### config.mk
export PLATFORM = asap7
export DESIGN_NAME = acc_job_sched
export DESIGN_NICKNAME = d
export VERILOG_FILES = /design/src/rtl/acc_job_sched_pkg.sv /design/src/rtl/acc_rr_arb.sv /design/src/rtl/acc_job_sched.sv
export SDC_FILE = /design/constraint.sdc
export NUM_CORES = 1
export LEC_CHECK = 0
export BUFFER_PORTS_ARGS = -buffer_cell BUFx2_ASAP7_75t_R
export CAP_MARGIN = 20
export CORE_MARGIN = 2
export CORE_UTILIZATION = 45
export CORNER = BC
export DETAILED_ROUTE_END_ITERATION = 8
export GPL_ROUTABILITY_DRIVEN = 0
export GPL_TIMING_DRIVEN = 0
export PLACE_DENSITY = 0.82
export SLEW_MARGIN = 20
export SYNTH_ARGS = -nofsm -noshare
export SYNTH_HDL_FRONTEND = slang
export SYNTH_SLANG_ARGS = --single-unit
### constraint.sdc
# times in ps, capacitances in fF
create_clock -name clk -period 180 [get_ports clk]
set_input_delay 27 -clock clk [delete_from_list [all_inputs] [get_ports clk]]
set_output_delay 27 -clock clk [all_outputs]
set_load 2 [all_outputs]
### src/rtl/acc_job_sched_pkg.sv
// rtl/acc_job_sched_pkg.sv - shared FSM encoding and widths for acc_job_sched
package acc_job_sched_pkg;

  localparam int N_REQ_DEF = 2;
  localparam int LEN_W_DEF = 4;
  localparam int ACC_W     = 8;
  localparam int IDX_W     = 3;

  typedef enum logic [1:0] {
    ST_IDLE,
    ST_CLR,
    ST_RUN,
    ST_DONE
  } state_e;

endpackage

### src/rtl/acc_rr_arb.sv
// rtl/acc_rr_arb.sv - combinational round-robin pick of the first request at or after ptr
module acc_rr_arb
  import acc_job_sched_pkg::*;
#(
  parameter int N_REQ = N_REQ_DEF
) (
  input  logic [N_REQ-1:0] req,
  input  logic [IDX_W-1:0] ptr,
  output logic             any,
  output logic [N_REQ-1:0] pick_oh,
  output logic [IDX_W-1:0] pick_idx
);

  int pos;

  // Walk offsets from ptr; the first hit wins, so lower offsets have priority.
  always_comb begin
    any      = 1'b0;
    pick_oh  = '0;
    pick_idx = '0;
    pos      = 0;
    for (int off = 0; off < N_REQ; off++) begin
      pos = int'(ptr) + off;
      if (pos >= N_REQ) pos = pos - N_REQ;
      for (int k = 0; k < N_REQ; k++) begin
        if (!any && k == pos && req[k]) begin
          any        = 1'b1;
          pick_oh[k] = 1'b1;
          pick_idx   = IDX_W'(k);
        end
      end
    end
  end

endmodule

### src/rtl/acc_job_sched.sv
// rtl/acc_job_sched.sv - round-robin job scheduler sharing one 8-bit accumulator
module acc_job_sched
  import acc_job_sched_pkg::*;
#(
  parameter int N_REQ = N_REQ_DEF,
  parameter int LEN_W = LEN_W_DEF
) (
  input  logic                   clk,
  input  logic                   clear_n,
  input  logic [N_REQ-1:0]       req,
  input  logic [N_REQ*LEN_W-1:0] len,
  input  logic [N_REQ-1:0]       op_valid,
  input  logic [N_REQ*ACC_W-1:0] op_data,
  output logic [N_REQ-1:0]       op_ready,
  output logic [N_REQ-1:0]       gnt,
  output logic                   res_valid,
  output logic [IDX_W-1:0]       res_id,
  output logic [ACC_W-1:0]       res_data,
  output logic                   res_ovf,
  output logic [ACC_W-1:0]       acc_accin,
  output logic                   acc_cin,
  output logic                   acc_clear,
  input  logic [ACC_W-1:0]       acc_accout,
  input  logic                   acc_cout
);

  state_e           state_q, state_d;
  logic [N_REQ-1:0] gnt_q, gnt_d;
  logic [IDX_W-1:0] gid_q, gid_d;
  logic [IDX_W-1:0] ptr_q, ptr_d;
  logic [LEN_W-1:0] cnt_q, cnt_d;
  logic             ovf_q, ovf_d;
  logic             res_valid_q, res_valid_d;

  logic             arb_any;
  logic [N_REQ-1:0] arb_oh;
  logic [IDX_W-1:0] arb_idx;
  logic [LEN_W-1:0] arb_len;
  logic [ACC_W-1:0] g_data;
  logic             accept;

  acc_rr_arb #(.N_REQ(N_REQ)) u_arb (
    .req      (req),
    .ptr      (ptr_q),
    .any      (arb_any),
    .pick_oh  (arb_oh),
    .pick_idx (arb_idx)
  );

  always_comb begin
    arb_len = '0;
    g_data  = '0;
    for (int k = 0; k < N_REQ; k++) begin
      if (arb_oh[k]) arb_len = len[k*LEN_W +: LEN_W];
      if (gnt_q[k])  g_data  = op_data[k*ACC_W +: ACC_W];
    end
  end

  assign op_ready  = (state_q == ST_RUN) ? gnt_q : '0;
  assign accept    = |(op_valid & op_ready);
  // acc adds every edge, so anything but an accepted operand must be zero.
  assign acc_accin = accept ? g_data : '0;
  assign acc_cin   = 1'b0;
  assign acc_clear = ~clear_n | (state_q == ST_CLR);

  assign gnt       = gnt_q;
  assign res_valid = res_valid_q;
  assign res_id    = gid_q;
  assign res_data  = acc_accout;
  assign res_ovf   = ovf_q;

  always_comb begin
    state_d     = state_q;
    gnt_d       = gnt_q;
    gid_d       = gid_q;
    ptr_d       = ptr_q;
    cnt_d       = cnt_q;
    ovf_d       = ovf_q;
    res_valid_d = 1'b0;
    case (state_q)
      ST_IDLE: begin
        if (arb_any) begin
          gnt_d   = arb_oh;
          gid_d   = arb_idx;
          cnt_d   = arb_len;
          ovf_d   = 1'b0;
          state_d = ST_CLR;
        end
      end
      ST_CLR: state_d = ST_RUN;
      ST_RUN: begin
        if (accept) begin
          ovf_d = ovf_q | acc_cout;
          if (cnt_q == '0) begin
            state_d     = ST_DONE;
            res_valid_d = 1'b1;
          end else begin
            cnt_d = cnt_q - LEN_W'(1);
          end
        end
      end
      ST_DONE: begin
        gnt_d   = '0;
        ptr_d   = (gid_q == IDX_W'(N_REQ - 1)) ? '0 : gid_q + IDX_W'(1);
        state_d = ST_IDLE;
      end
      default: state_d = ST_IDLE;
    endcase
  end

  always_ff @(posedge clk or negedge clear_n) begin
    if (!clear_n) begin
      state_q     <= ST_IDLE;
      gnt_q       <= '0;
      gid_q       <= '0;
      ptr_q       <= '0;
      cnt_q       <= '0;
      ovf_q       <= 1'b0;
      res_valid_q <= 1'b0;
    end else begin
      state_q     <= state_d;
      gnt_q       <= gnt_d;
      gid_q       <= gid_d;
      ptr_q       <= ptr_d;
      cnt_q       <= cnt_d;
      ovf_q       <= ovf_d;
      res_valid_q <= res_valid_d;
    end
  end

endmodule
==> metrics.md, run 1 <==
| Metric | Value |
|---|---|
| Top Metal Used | `M5` |
| Share of cells above drive strength 1 | `61.0%` |
| Detailed Routing Iterations Pass 1 | `3` |
| Crit path cell chain | `BUFx3, AND2x4, AO22x2, AND2x2, BUFx3` |
| Clock sink total | `12` |
| Critical path fanouts, max | `8` |
| Worst VDD drop | `20,600 uV` |
| # DRC | `0` |
| Failing checks | `setup timing` |
| Worst path most repeated cell | `BUFx3` |
| Vias in the first global route | `1,304` |
| Clock H-tree levels | `1` |
| Post-synthesis average cell area | `0.124 um^2` |
| Final total power | `916 uW` |
| Die area | `91.4 um^2` |
| CP Data Required Time | `153 ps` |
| Avg Vias per Cell | `6.03` |
| Sequential-to-total area share from yosys stat | `approximately a third` |
| Period Utilization, post-route | `103%` |
| Initial drt markers | `16` |
| Vias | `roughly 1,400` |
| Worst Path Arrival | `158 ps` |
| Largest net degree at the start of global routing | `14` |
| CTS Buf Count | `3` |
| M2 wire length | `124 um` |
| Root buffer selected by CTS | `BUFx2` |
| Global route overflow | `0` |
| Post-synthesis simple-gate area fraction | `23.6%` |
| Worst min-delay path category | `primary input to asynchronous set/reset pin` |
| Final ANT Viol Nets | `0` |
| Core Box Area | `29.7 um^2` |
| Final setup violation count | `8` |
| Total GRT Usage | `5.56%` |
| Setup Total Neg Slack | `-37.0 ps` |
| Adder-Cell Fraction of Synth Area | `0%` |
| Dpl ws | `-1.77 ps` |
| M3 WL | `207 um` |
| Clock Skew | `1.97 ps` |
| Max Cap Viol | `0` |
| Die H | `9.56 um` |
| Register bit total from synthesis | `12` |
| Nets | `235` |
| Pwr per Cell Area | `42,000 nW/um^2` |
| CTS tree | `done` |
| Max Buffers Root-to-Sink | `2` |
| Clock latency on the worst-skew pair | `about 30 ps` |
| Relative slew slack | `85.3%` |
| Drt total wl | `431 um` |
| Drt wl/cell | `1.83 um` |
| Placed cell areas | `19.5 um^2` |
| Post-synthesis compound-gate area fraction | `around a third` |
| Final hold slack | `9.93 ps` |
| CP startpoint kind | `flop` |
| CP Capture Type | `output port` |
| Final instance area | `between 20 and 25 um^2` |
| Post-Synthesis Cells | `roughly 110` |
| Final hold viol count | `0` |
| DP Wirelength | `356 um` |
| FMAX | `5400 MHz` |
| Site Rows | `20` |
| Pleak | `12.4 nW` |
| RSZ-0062 raised after global routing | `true` |
| ANT cells | `0` |
| Cell variety after synth | `29` |
| Worst slew pin tran | `46.9 ps` |
| Routed wl M4 | `45 um` |
| Synth warnings | `1` |
| Pins Over Slew Limit | `0` |
| # fillers | `between 150 and 200` |
| Min Tclk post-route | `185 ps` |
| Final worst setup slack | `-5.24 ps` |
| Die width | `9.56 um` |
| Port-buffer cells | `53` |
| WS Path Type | `flop to output port` |
| Initial Utilization | `46.8%` |
| Clk slew on worst S/H paths | `18 ps` |
| First-pass GRT wire length | `about 640 um` |
| Status | `finished, violations left` |
| Post-synthesis xor/xnor area fraction | `0%` |
| # IOs | `66` |
| Synth Cell Area | `13.9 um^2` |
| Area grow syn2layout | `56.6%` |
| Slowest cell on the critical path | `DFFASRHQNx1` |
| Worst path max stage delay | `between 40 and 50 ps` |
| Largest family of logic cells by synthesized area | `compound AO/OA/AOI/OAI gates` |
## worst paths after layout
kind | endpoint | cells past startpoint | startpoint | slack, ps
max reg2reg | gnt[1] | 5 | state_q[1] | 6
max in group asynchronous | gnt[1] | 2 | clear_n | 158
min | cnt_q[1] | 2 | clear_n | 10
min in group clk | res_ovf | 3 | acc_cout | 20
max | acc_accin[1] | 5 | gnt[1] | -5
min reg2reg | res_id[0] | 2 | res_id[0] | 52
## state kept, by name (all words and copies together), names as in the netlist
register	cells
res_valid	1
state_q	2
gnt	2
res_ovf	1
ptr_q	1
cnt_q	4
res_id	1
## worst max-delay path, delay by kind of cell, from the launching register on
| family | cells | cell delay, ps |
|---|---|---|
| flip-flops | 1 | 47 |
| AO/OA/AOI/OAI | 1 | 19 |
| buffers and inverters | 2 | 31 |
| AND/OR/NAND/NOR | 2 | 29 |
## cells in the mapped netlist (all sizes together)
| cell | number | share of area [%] |
|---|---|---|
| AND2 | 15 | 9.8 |
| AND3 | 7 | 4.4 |
| AND4 | 2 | 1.5 |
| AO21 | 9 | 6.0 |
| AO22 | 9 | 8.6 |
| AO221 | 1 | 1.0 |
| AO32 | 4 | 3.5 |
| AOI21 | 6 | 5.0 |
| BUF | 14 | 7.9 |
| DFFASRHQN | 12 | 33 |
| INV | 11 | 3.9 |
| NAND2 | 6 | 4.2 |
| NAND3 | 1 | 1.2 |
| NOR2 | 1 | 0.63 |
| OA21 | 2 | 1.5 |
| OA211 | 3 | 2.5 |
| OAI21 | 4 | 3.4 |
| OR2 | 1 | 0.63 |
| OR3 | 2 | 1.3 |
| TIEHI | 1 | 0.31 |
| TIELO | 1 | 0.31 |
## cells by family (layout without fill, tap and decap cells)
kind of cell	Yosys count	in the layout
buffers and inverters	25	94
flip-flops	12	12
other	2	15
AO/OA/AOI/OAI	38	38
AND/OR/NAND/NOR	35	36
## area by class of cell
class | instances | area (um^2) | area share [%]
inverters | 11 | 0.554 | 2.54
flip-flops and latches | 12 | 4.55 | 20.9
well taps | 40 | 1.17 | 5.35
tie cells | 15 | 0.656 | 3.01
plain buffers | 14 | 1.18 | 5.41
clock buffers | 4 | 0.394 | 1.80
repair buffers | 65 | 5.15 | 23.6
multi-input cells | 74 | 8.16 | 37.4
## cells in the final DEF, fill, tap and decap left out, drive strengths merged, types with 3 or more instances in the layout
cell,synthesis,final
BUF,14,83
AND2,15,16
DFFASRHQN,12,12
TIEHI,1,12
INV,11,11
AO21,9,9
AO22,9,9
AND3,7,7
AOI21,6,6
NAND2,6,6
OAI21,4,4
AO32,4,4
OA211,3,3
TIELO,1,3
## report_power, final
part	leakage, nW	switching, mW	internal [mW]
combinational	10.8	0.296	0.328
sequential	1.37	0.0449	0.164
clock	0.283	0.0355	0.0473
## routing by layer
layer | up-vias | global-route usage [%]
M1 | 534 | -
M2 | 708 | 9.58
M3 | 123 | 11.2
M4 | 51 | 2.76
M5 | 0 | 3.63
M6 | 0 | 0
M7 | - | 0
## stage by stage
step | utilization (%) | std cells
4_1_cts | 71.6 | 231
3_3_place_gp | 65.6 | 218
2_1_floorplan | - | 125
6_report | 73.3 | 235
3_5_place_dp | 65.6 | 218
5_1_grt | 73.3 | 235
## what timing repair did
item | CTS | global route
gates resized for setup | 22 | 3
pin swaps | 9 | 4
cloned | 1 | 0
endpoints found under the setup margin | 11 | 9
setup buffers | 7 | 4
hold endpoints to repair | 8 | 0
hold buffers | 1 | 0
No activity file was read; power rests on OpenSTA's default activity.
==> run 2, diff against run 1 <==
--- a/config.mk
+++ b/config.mk
@@ -5,15 +5,16 @@
 export SDC_FILE = /design/constraint.sdc
 export NUM_CORES = 1
 export LEC_CHECK = 0
+export ABC_AREA = 1
 export BUFFER_PORTS_ARGS = -buffer_cell BUFx2_ASAP7_75t_R
 export CAP_MARGIN = 20
 export CORE_MARGIN = 2
-export CORE_UTILIZATION = 45
+export CORE_UTILIZATION = 46
 export CORNER = BC
 export DETAILED_ROUTE_END_ITERATION = 8
 export GPL_ROUTABILITY_DRIVEN = 0
 export GPL_TIMING_DRIVEN = 0
-export PLACE_DENSITY = 0.82
+export PLACE_DENSITY = 0.81
 export SLEW_MARGIN = 20
 export SYNTH_ARGS = -nofsm -noshare
 export SYNTH_HDL_FRONTEND = slang
==> metrics.md, run 2 <==
| Metric | Value |
|---|---|
| Site Rows | `21` |
| Final hold viol count | `0` |
| R2R Path End | `cnt_q[0]` |
| Area grow syn2layout | `51.4%` |
| Max Cap Viol | `0` |
| Share of cells above drive strength 1 | `46.2%` |
| Post-synth top cells | `23 x NAND2x1, 21 x INVx1, 13 x BUFx2, 13 x NOR2x1, 12 x DFFASRHQNx1` |
| ANT cells | `0` |
| Worst VDD drop | `23,300 uV` |
| Final worst setup slack | `-24.0 ps` |
| Largest net degree at the start of global routing | `14` |
| Switching pwr | `435 uW` |
| FMAX | `slightly below 5000 MHz` |
| Avg Vias per Cell | `~5.5` |
| CP Capture Type | `output port` |
| Worst slew pin tran | `43.0 ps` |
| Initial Utilization | `47.8%` |
| Max FFs per register | `4` |
| Most frequent cells in the layout | `61 x BUFx2, 23 x NAND2x1, 21 x INVx1, 20 x BUFx3, 13 x NOR2x1` |
| Post-synth top flop | `DFFASRHQNx1` |
| # fillers | `between 150 and 200` |
| Final setup violation count | `8` |
| CTS tree | `done` |
| WHS Path Cells | `3` |
| Die H | `9.84 um` |
| FFs w/ async S/R, synth | `100%` |
| Count leader, synth | `NAND2x1` |
| Gate power share | `70.6%` |
| Multi-input gate area | `9.08 um^2` |
| Drt total wl | `435 um` |
| Min Tclk post-route | `204 ps` |
| Drt wl/cell | `1.64 um` |
| Synth area leaders | `DFFASRHQNx1 29%, NAND2x1 13%, AO22x1 7.5%, NOR2x1 7.3%, BUFx2 6.0%` |
| Detailed Routing Iterations Pass 1 | `2` |
| DP Wirelength | `~370 um` |
| Crit path cell chain | `INVx3, NOR2x2, NAND3x1, NAND2x1, BUFx3, AND2x2, BUFx3` |
| Worst path max stage delay | `51 ps` |
| Clock Skew | `around 1.9 ps` |
| Post-synthesis simple-gate area fraction | `32.8%` |
| Post-synth top area cell | `DFFASRHQNx1` |
| Power Internal | `501 uW` |
| Nets | `roughly 260` |
| Clock sink total | `12` |
| Root buffer selected by CTS | `BUFx2` |
| Vias in the first global route | `1,365` |
| Post-Synthesis Cells | `roughly 140` |
| Clk slew on worst S/H paths | `around 17 ps` |
| Total GRT Usage | `5.45%` |
| RSZ-0062 raised after global routing | `true` |
| Share of the synthesized area in the top cell type | `~29%` |
| Post-synthesis average cell area | `0.114 um^2` |
| Post-synthesis xor/xnor area fraction | `0%` |
| Crit path from | `state_q[0]` |
| Core Box Area | `between 30 and 40 um^2` |
| Pwr per Cell Area | `39,400 nW/um^2` |
| Cell variety after synth | `23` |
| Pins Over Slew Limit | `0` |
| Storage element area | `4.55 um^2` |
| # IOs | `66` |
| CP Data Required Time | `153 ps` |
| Synth Cell Area | `15.7 um^2` |
| Adder-Cell Fraction of Synth Area | `0%` |
| WS Path Type | `flop to output port` |
| Vias | `1,459` |
| CP startpoint kind | `flop` |
| Die area | `96.8 um^2` |
| Worst r2r path cells | `9` |
| Synth warnings | `1` |
| Max Buffers Root-to-Sink | `2` |
| CTS Buf Count | `3` |
| Failing checks | `setup timing` |
| CP endpoint | `acc_accin[1]` |
| Placed cell areas | `21.4 um^2` |
| Critical path fanouts, max | `5` |
| Clock H-tree levels | `1` |
| Top reg by flops | `cnt_q` |
| Clock latency on the worst-skew pair | `between 20 and 30 ps` |
| Port-buffer cells | `54` |
| Commonest non-fill, non-tap cell in the layout | `BUFx2` |
| Global route overflow | `0` |
| Sequential-to-total area share from yosys stat | `29.0%` |
| Pleak | `12.9 nW` |
| Final hold slack | `around 5.8 ps` |
| Switching Fraction | `46.5%` |
| Relative slew slack | `roughly 87%` |
| Worst Path Arrival | `177 ps` |
| Die width | `9.84 um` |
| Clock power frac | `8.6%` |
| Slowest cell on the critical path | `DFFASRHQNx1` |
| Register bit total from synthesis | `12` |
| Sequential power share | `20.8%` |
| # DRC | `0` |
| Initial drt markers | `33` |
| Reg-to-reg setup timing slack | `3 ps` |
| Worst r2r src | `state_q[0]` |
| First-pass GRT wire length | `~690 um` |
| Period Utilization, post-route | `113%` |
| Status | `finished, violations left` |
| Largest family of logic cells by synthesized area | `simple AND/OR/NAND/NOR gates` |
| Final instance area | `23.7 um^2` |
| Final ANT Viol Nets | `0` |
| Worst min-delay path category | `primary input to flop` |
| Post-synthesis compound-gate area fraction | `23.9%` |
| Worst path most repeated cell | `BUFx3` |
| Dpl ws | `-25.9 ps` |
==> run 2: cells by family (layout without fill, tap and decap cells) <==
group,count (synthesis),count (layout)
DFF,12,12
other,2,15
and+or+nand+nor,54,54
buffers and inverters,38,111
AOI/OAI and AO/OA,31,31
==> run 2: power by group through the flow <==
| stage | Sequential (mW) | Clock (mW) | Combinational [mW] |
|---|---|---|---|
| after floorplan | 0.210 | 0 | 0.439 |
| after global placement | 0.213 | 0 | 0.525 |
| after detailed placement | 0.215 | 0 | 0.535 |
| after CTS | 0.194 | 0.0820 | 0.637 |
| after global routing | 0.196 | 0.0855 | 0.694 |
| final | 0.194 | 0.0807 | 0.661 |
==> run 2: how the worst min path moves through the flow <==
stage	slack, ps	to	startpoint
final	6	res_ovf	acc_cout
after global routing	4	res_ovf	acc_cout
after floorplan	10	cnt_q[0]	clear_n
after global placement	31	ptr_q[0]	clear_n
after CTS	5	res_ovf	acc_cout
after detailed placement	31	state_q[1]	clear_n
==> run 2: timing repair <==
action / 4_1_cts / 5_1_grt
cloned: 1 / 0
gates resized for setup: 19 / 4
endpoints found under the hold margin: 12 / 0
setup buffers: 10 / 3
pin swaps: 5 / 12
hold buffers: 1 / 0
endpoints found under the setup margin: 14 / 14
==> run 2: cell type report <==
type                            instances  share of cell area, %
Buffer                                 14                   4.36
Clock buffer                            4                   1.66
Inverter                               24                   4.73
Multi-Input combinational cell         85                   38.3
Sequential cell                        12                   19.2
Tap cell                               42                   5.16
Tie cell                               15                   2.76
Timing Repair Buffer                   69                   23.9
==> run 2: layer usage <==
metal / vias to the layer above / global-route usage (%) / wire length (um)
M1: 577 / - / -
M5: 2 / 2.27 / 26
M4: 30 / 2.27 / 46
M7: - / 0 / 0
M6: 0 / 0 / 0
M2: 746 / 11.7 / 169
M3: 104 / 10.4 / 192
==> run 2: per-stage QoR <==
stage          total power, mW  utilization [%]  std cells  setup TNS, ps
2_1_floorplan            0.649                -        150          -16.9
3_3_place_gp             0.738             65.3        246           -202
3_5_place_dp             0.749             65.3        246           -226
4_1_cts                  0.913             71.3        262           -167
5_1_grt                  0.976             72.5        265           -239
6_report                 0.936             72.5        265           -185
==> run 2: worst max-delay path, delay by kind of cell, from the launching register on <==
kind | cells | cell delay [ps]
flops | 1 | 51
buf+inv | 3 | 41
simple gates | 4 | 52
==> run 3, diff against run 2 <==
--- a/config.mk
+++ b/config.mk
@@ -11,10 +11,12 @@
 export CORE_MARGIN = 2
 export CORE_UTILIZATION = 46
 export CORNER = BC
+export CTS_CLUSTER_SIZE = 20
 export DETAILED_ROUTE_END_ITERATION = 8
 export GPL_ROUTABILITY_DRIVEN = 0
 export GPL_TIMING_DRIVEN = 0
 export PLACE_DENSITY = 0.81
+export REMOVE_ABC_BUFFERS = 1
 export SLEW_MARGIN = 20
 export SYNTH_ARGS = -nofsm -noshare
 export SYNTH_HDL_FRONTEND = slang
==> metrics.md, run 3 (synthesis gave the netlist of run 2 again) <==
| Metric | Value |
|---|---|
| Final hold slack | `between 5 and 6 ps` |
| Final total power | `869 uW` |
| Initial drt markers | `29` |
| Site Rows | `21` |
| CP startpoint kind | `flop` |
| CP Capture Type | `output port` |
| Port-buffer cells | `46` |
| # fillers | `197` |
| Post-layout util | `about 65%` |
| Share of cells above drive strength 1 | `between 40% and 50%` |
| Period Utilization, post-route | `108%` |
| Storage element area | `4.55 um^2` |
| M2 wire length | `150 um` |
| FMAX | `5160 MHz` |
| Worst Path Arrival | `roughly 170 ps` |
| Die width | `~9.8 um` |
| Drt wl/cell | `1.60 um` |
| RSZ-0062 raised after global routing | `true` |
| Die H | `around 9.8 um` |
| Power Internal | `450 uW` |
| Pins Over Slew Limit | `0` |
| CP Data Required Time | `approximately 150 ps` |
| Top reg by flops | `cnt_q` |
| Crit path cell chain | `INVx3, NOR2x2, NAND3x1, NAND2x2, AND2x2, BUFx3` |
| Worst min-delay path category | `primary input to flop` |
| Nets | `235` |
| Sequential power share | `between 20% and 30%` |
| ANT cells | `0` |
| Status | `finished, violations left` |
| M3 WL | `158 um` |
| CTS tree | `done` |
| WS Path Type | `flop to output port` |
| # DRC | `0` |
| Final ANT Viol Nets | `0` |
| Core Box Area | `32.8 um^2` |
| Final setup violation count | `8` |
| Min Tclk post-route | `194 ps` |
| Final hold viol count | `0` |
| Setup Total Neg Slack | `-107 ps` |
| Max FFs per register | `4` |
| Pleak | `10.9 nW` |
| Worst slew pin tran | `44.7 ps` |
| Vias in the first global route | `1,238` |
| Switching Fraction | `48.1%` |
| Placed cell areas | `19.8 um^2` |
| Pwr per Cell Area | `40,700 nW/um^2` |
| Clock sink total | `12` |
| Root buffer selected by CTS | `BUFx2` |
| Clock latency on the worst-skew pair | `30 ps` |
| Total GRT Usage | `4.86%` |
| Multi-input gate area | `9.03 um^2` |
| Critical path fanouts, max | `9` |
| Relative slew slack | `86.0%` |
| Max Cap Viol | `0` |
| CTS Buf Count | `3` |
| Worst VDD drop | `24,400 uV` |
| Worst path max stage delay | `51 ps` |
| Most frequent cells in the layout | `40 x BUFx2, 22 x NAND2x1, 20 x INVx1, 17 x BUFx3` |
| Global route overflow | `0` |
| Largest net degree at the start of global routing | `14` |
| Gate power share | `67.1%` |
| Avg Vias per Cell | `5.37` |
| Detailed Routing Iterations Pass 1 | `2` |
| Final worst setup slack | `-13.7 ps` |
| Final instance area | `21.3 um^2` |
| Clock Skew | `between 1.5 and 2 ps` |
| Switching pwr | `418 uW` |
| Clock power frac | `a little under a tenth` |
| Die area | `96.8 um^2` |
| Failing checks | `setup timing` |
| # IOs | `66` |
| Commonest non-fill, non-tap cell in the layout | `BUFx2` |
| Slowest cell on the critical path | `DFFASRHQNx1` |
| Clock H-tree levels | `1` |
| Max Buffers Root-to-Sink | `2` |
| Area grow syn2layout | `36.1%` |
| CP top delay family | `simple AND/OR/NAND/NOR gates` |
| Routed wl M4 | `between 40 and 50 um` |
| DP Wirelength | `324 um` |
| First-pass GRT wire length | `between 600 and 700 um` |
| Initial Utilization | `between 40% and 50%` |
| Vias | `between 1,000 and 1,500` |
| Clk slew on worst S/H paths | `~17 ps` |
| Drt total wl | `379 um` |
| WP buf/inv | `2` |
[run 3: changes by cell type in the layout (fill, tap and decap cells not counted), sizes merged]
cell and change:
BUF -28
[run 3: final timing paths]
| kind | from | to | slack [ps] | depth (start not counted) |
|---|---|---|---|---|
| worst min register to register | res_ovf | res_ovf | 40 | 1 |
| max in group asynchronous | clear_n | cnt_q[1] | 159 | 2 |
| worst min-delay path | acc_cout | res_ovf | 6 | 3 |
| min in group asynchronous | clear_n | gnt[0] | 11 | 2 |
| worst max-delay path | state_q[0] | acc_accin[7] | -14 | 6 |
| worst max register to register | state_q[1] | cnt_q[1] | 3 | 8 |
[run 3: per-stage QoR]
| step | worst slack (ps) | instances |
|---|---|---|
| floorplan | -10.3 | 136 |
| global placement | -25.8 | 224 |
| detailed placement | -28.7 | 224 |
| CTS | -14.8 | 236 |
| global route | -21.9 | 237 |
| finish | -13.7 | 237 |
[run 3: final cells by class]
type | count | share of cell area, %
inverters | 24 | 5.40
clock buffers | 4 | 1.85
well taps | 42 | 5.74
multi-input cells | 85 | 42.3
tie cells | 15 | 3.08
repair buffers | 55 | 20.3
flip-flops and latches | 12 | 21.3
[run 3: metal layers]
| layer | part of all wire [%] | GRT usage (%) | vias to the layer above |
|---|---|---|---|
| M1 | - | - | 521 |
| M2 | 40 | 10.3 | 632 |
| M3 | 42 | 8.72 | 87 |
| M4 | 13 | 2.60 | 24 |
| M5 | 5.0 | 1.93 | 8 |
| M6 | 0.79 | 0.625 | 0 |
| M7 | 0 | 0 | - |
[run 3: power groups by stage]
stage / Combinational (mW) / Clock, mW / Sequential, mW
after global routing: 0.616 / 0.0861 / 0.207
final: 0.583 / 0.0815 / 0.204
after CTS: 0.577 / 0.0829 / 0.208
after detailed placement: 0.500 / 0 / 0.223
after global placement: 0.493 / 0 / 0.222
after floorplan: 0.412 / 0 / 0.218
[run 3: what timing repair did]
action	CTS	global route
setup endpoints to repair	15	14
setup buffers	7	1
resized for setup	15	1
pin swaps	4	1
endpoints found under the hold margin	12	0
hold buffers	1	0
[run 3: worst reg2reg max path, stage by stage (launching register included)]
cell,delay (ps)
DFFASRHQNx1,50
BUFx3,21
INVx3,8
NAND2x2,16
BUFx6f,18
NOR2x1,11
AOI21x1,20
NAND2x1,11
NAND2x1,9
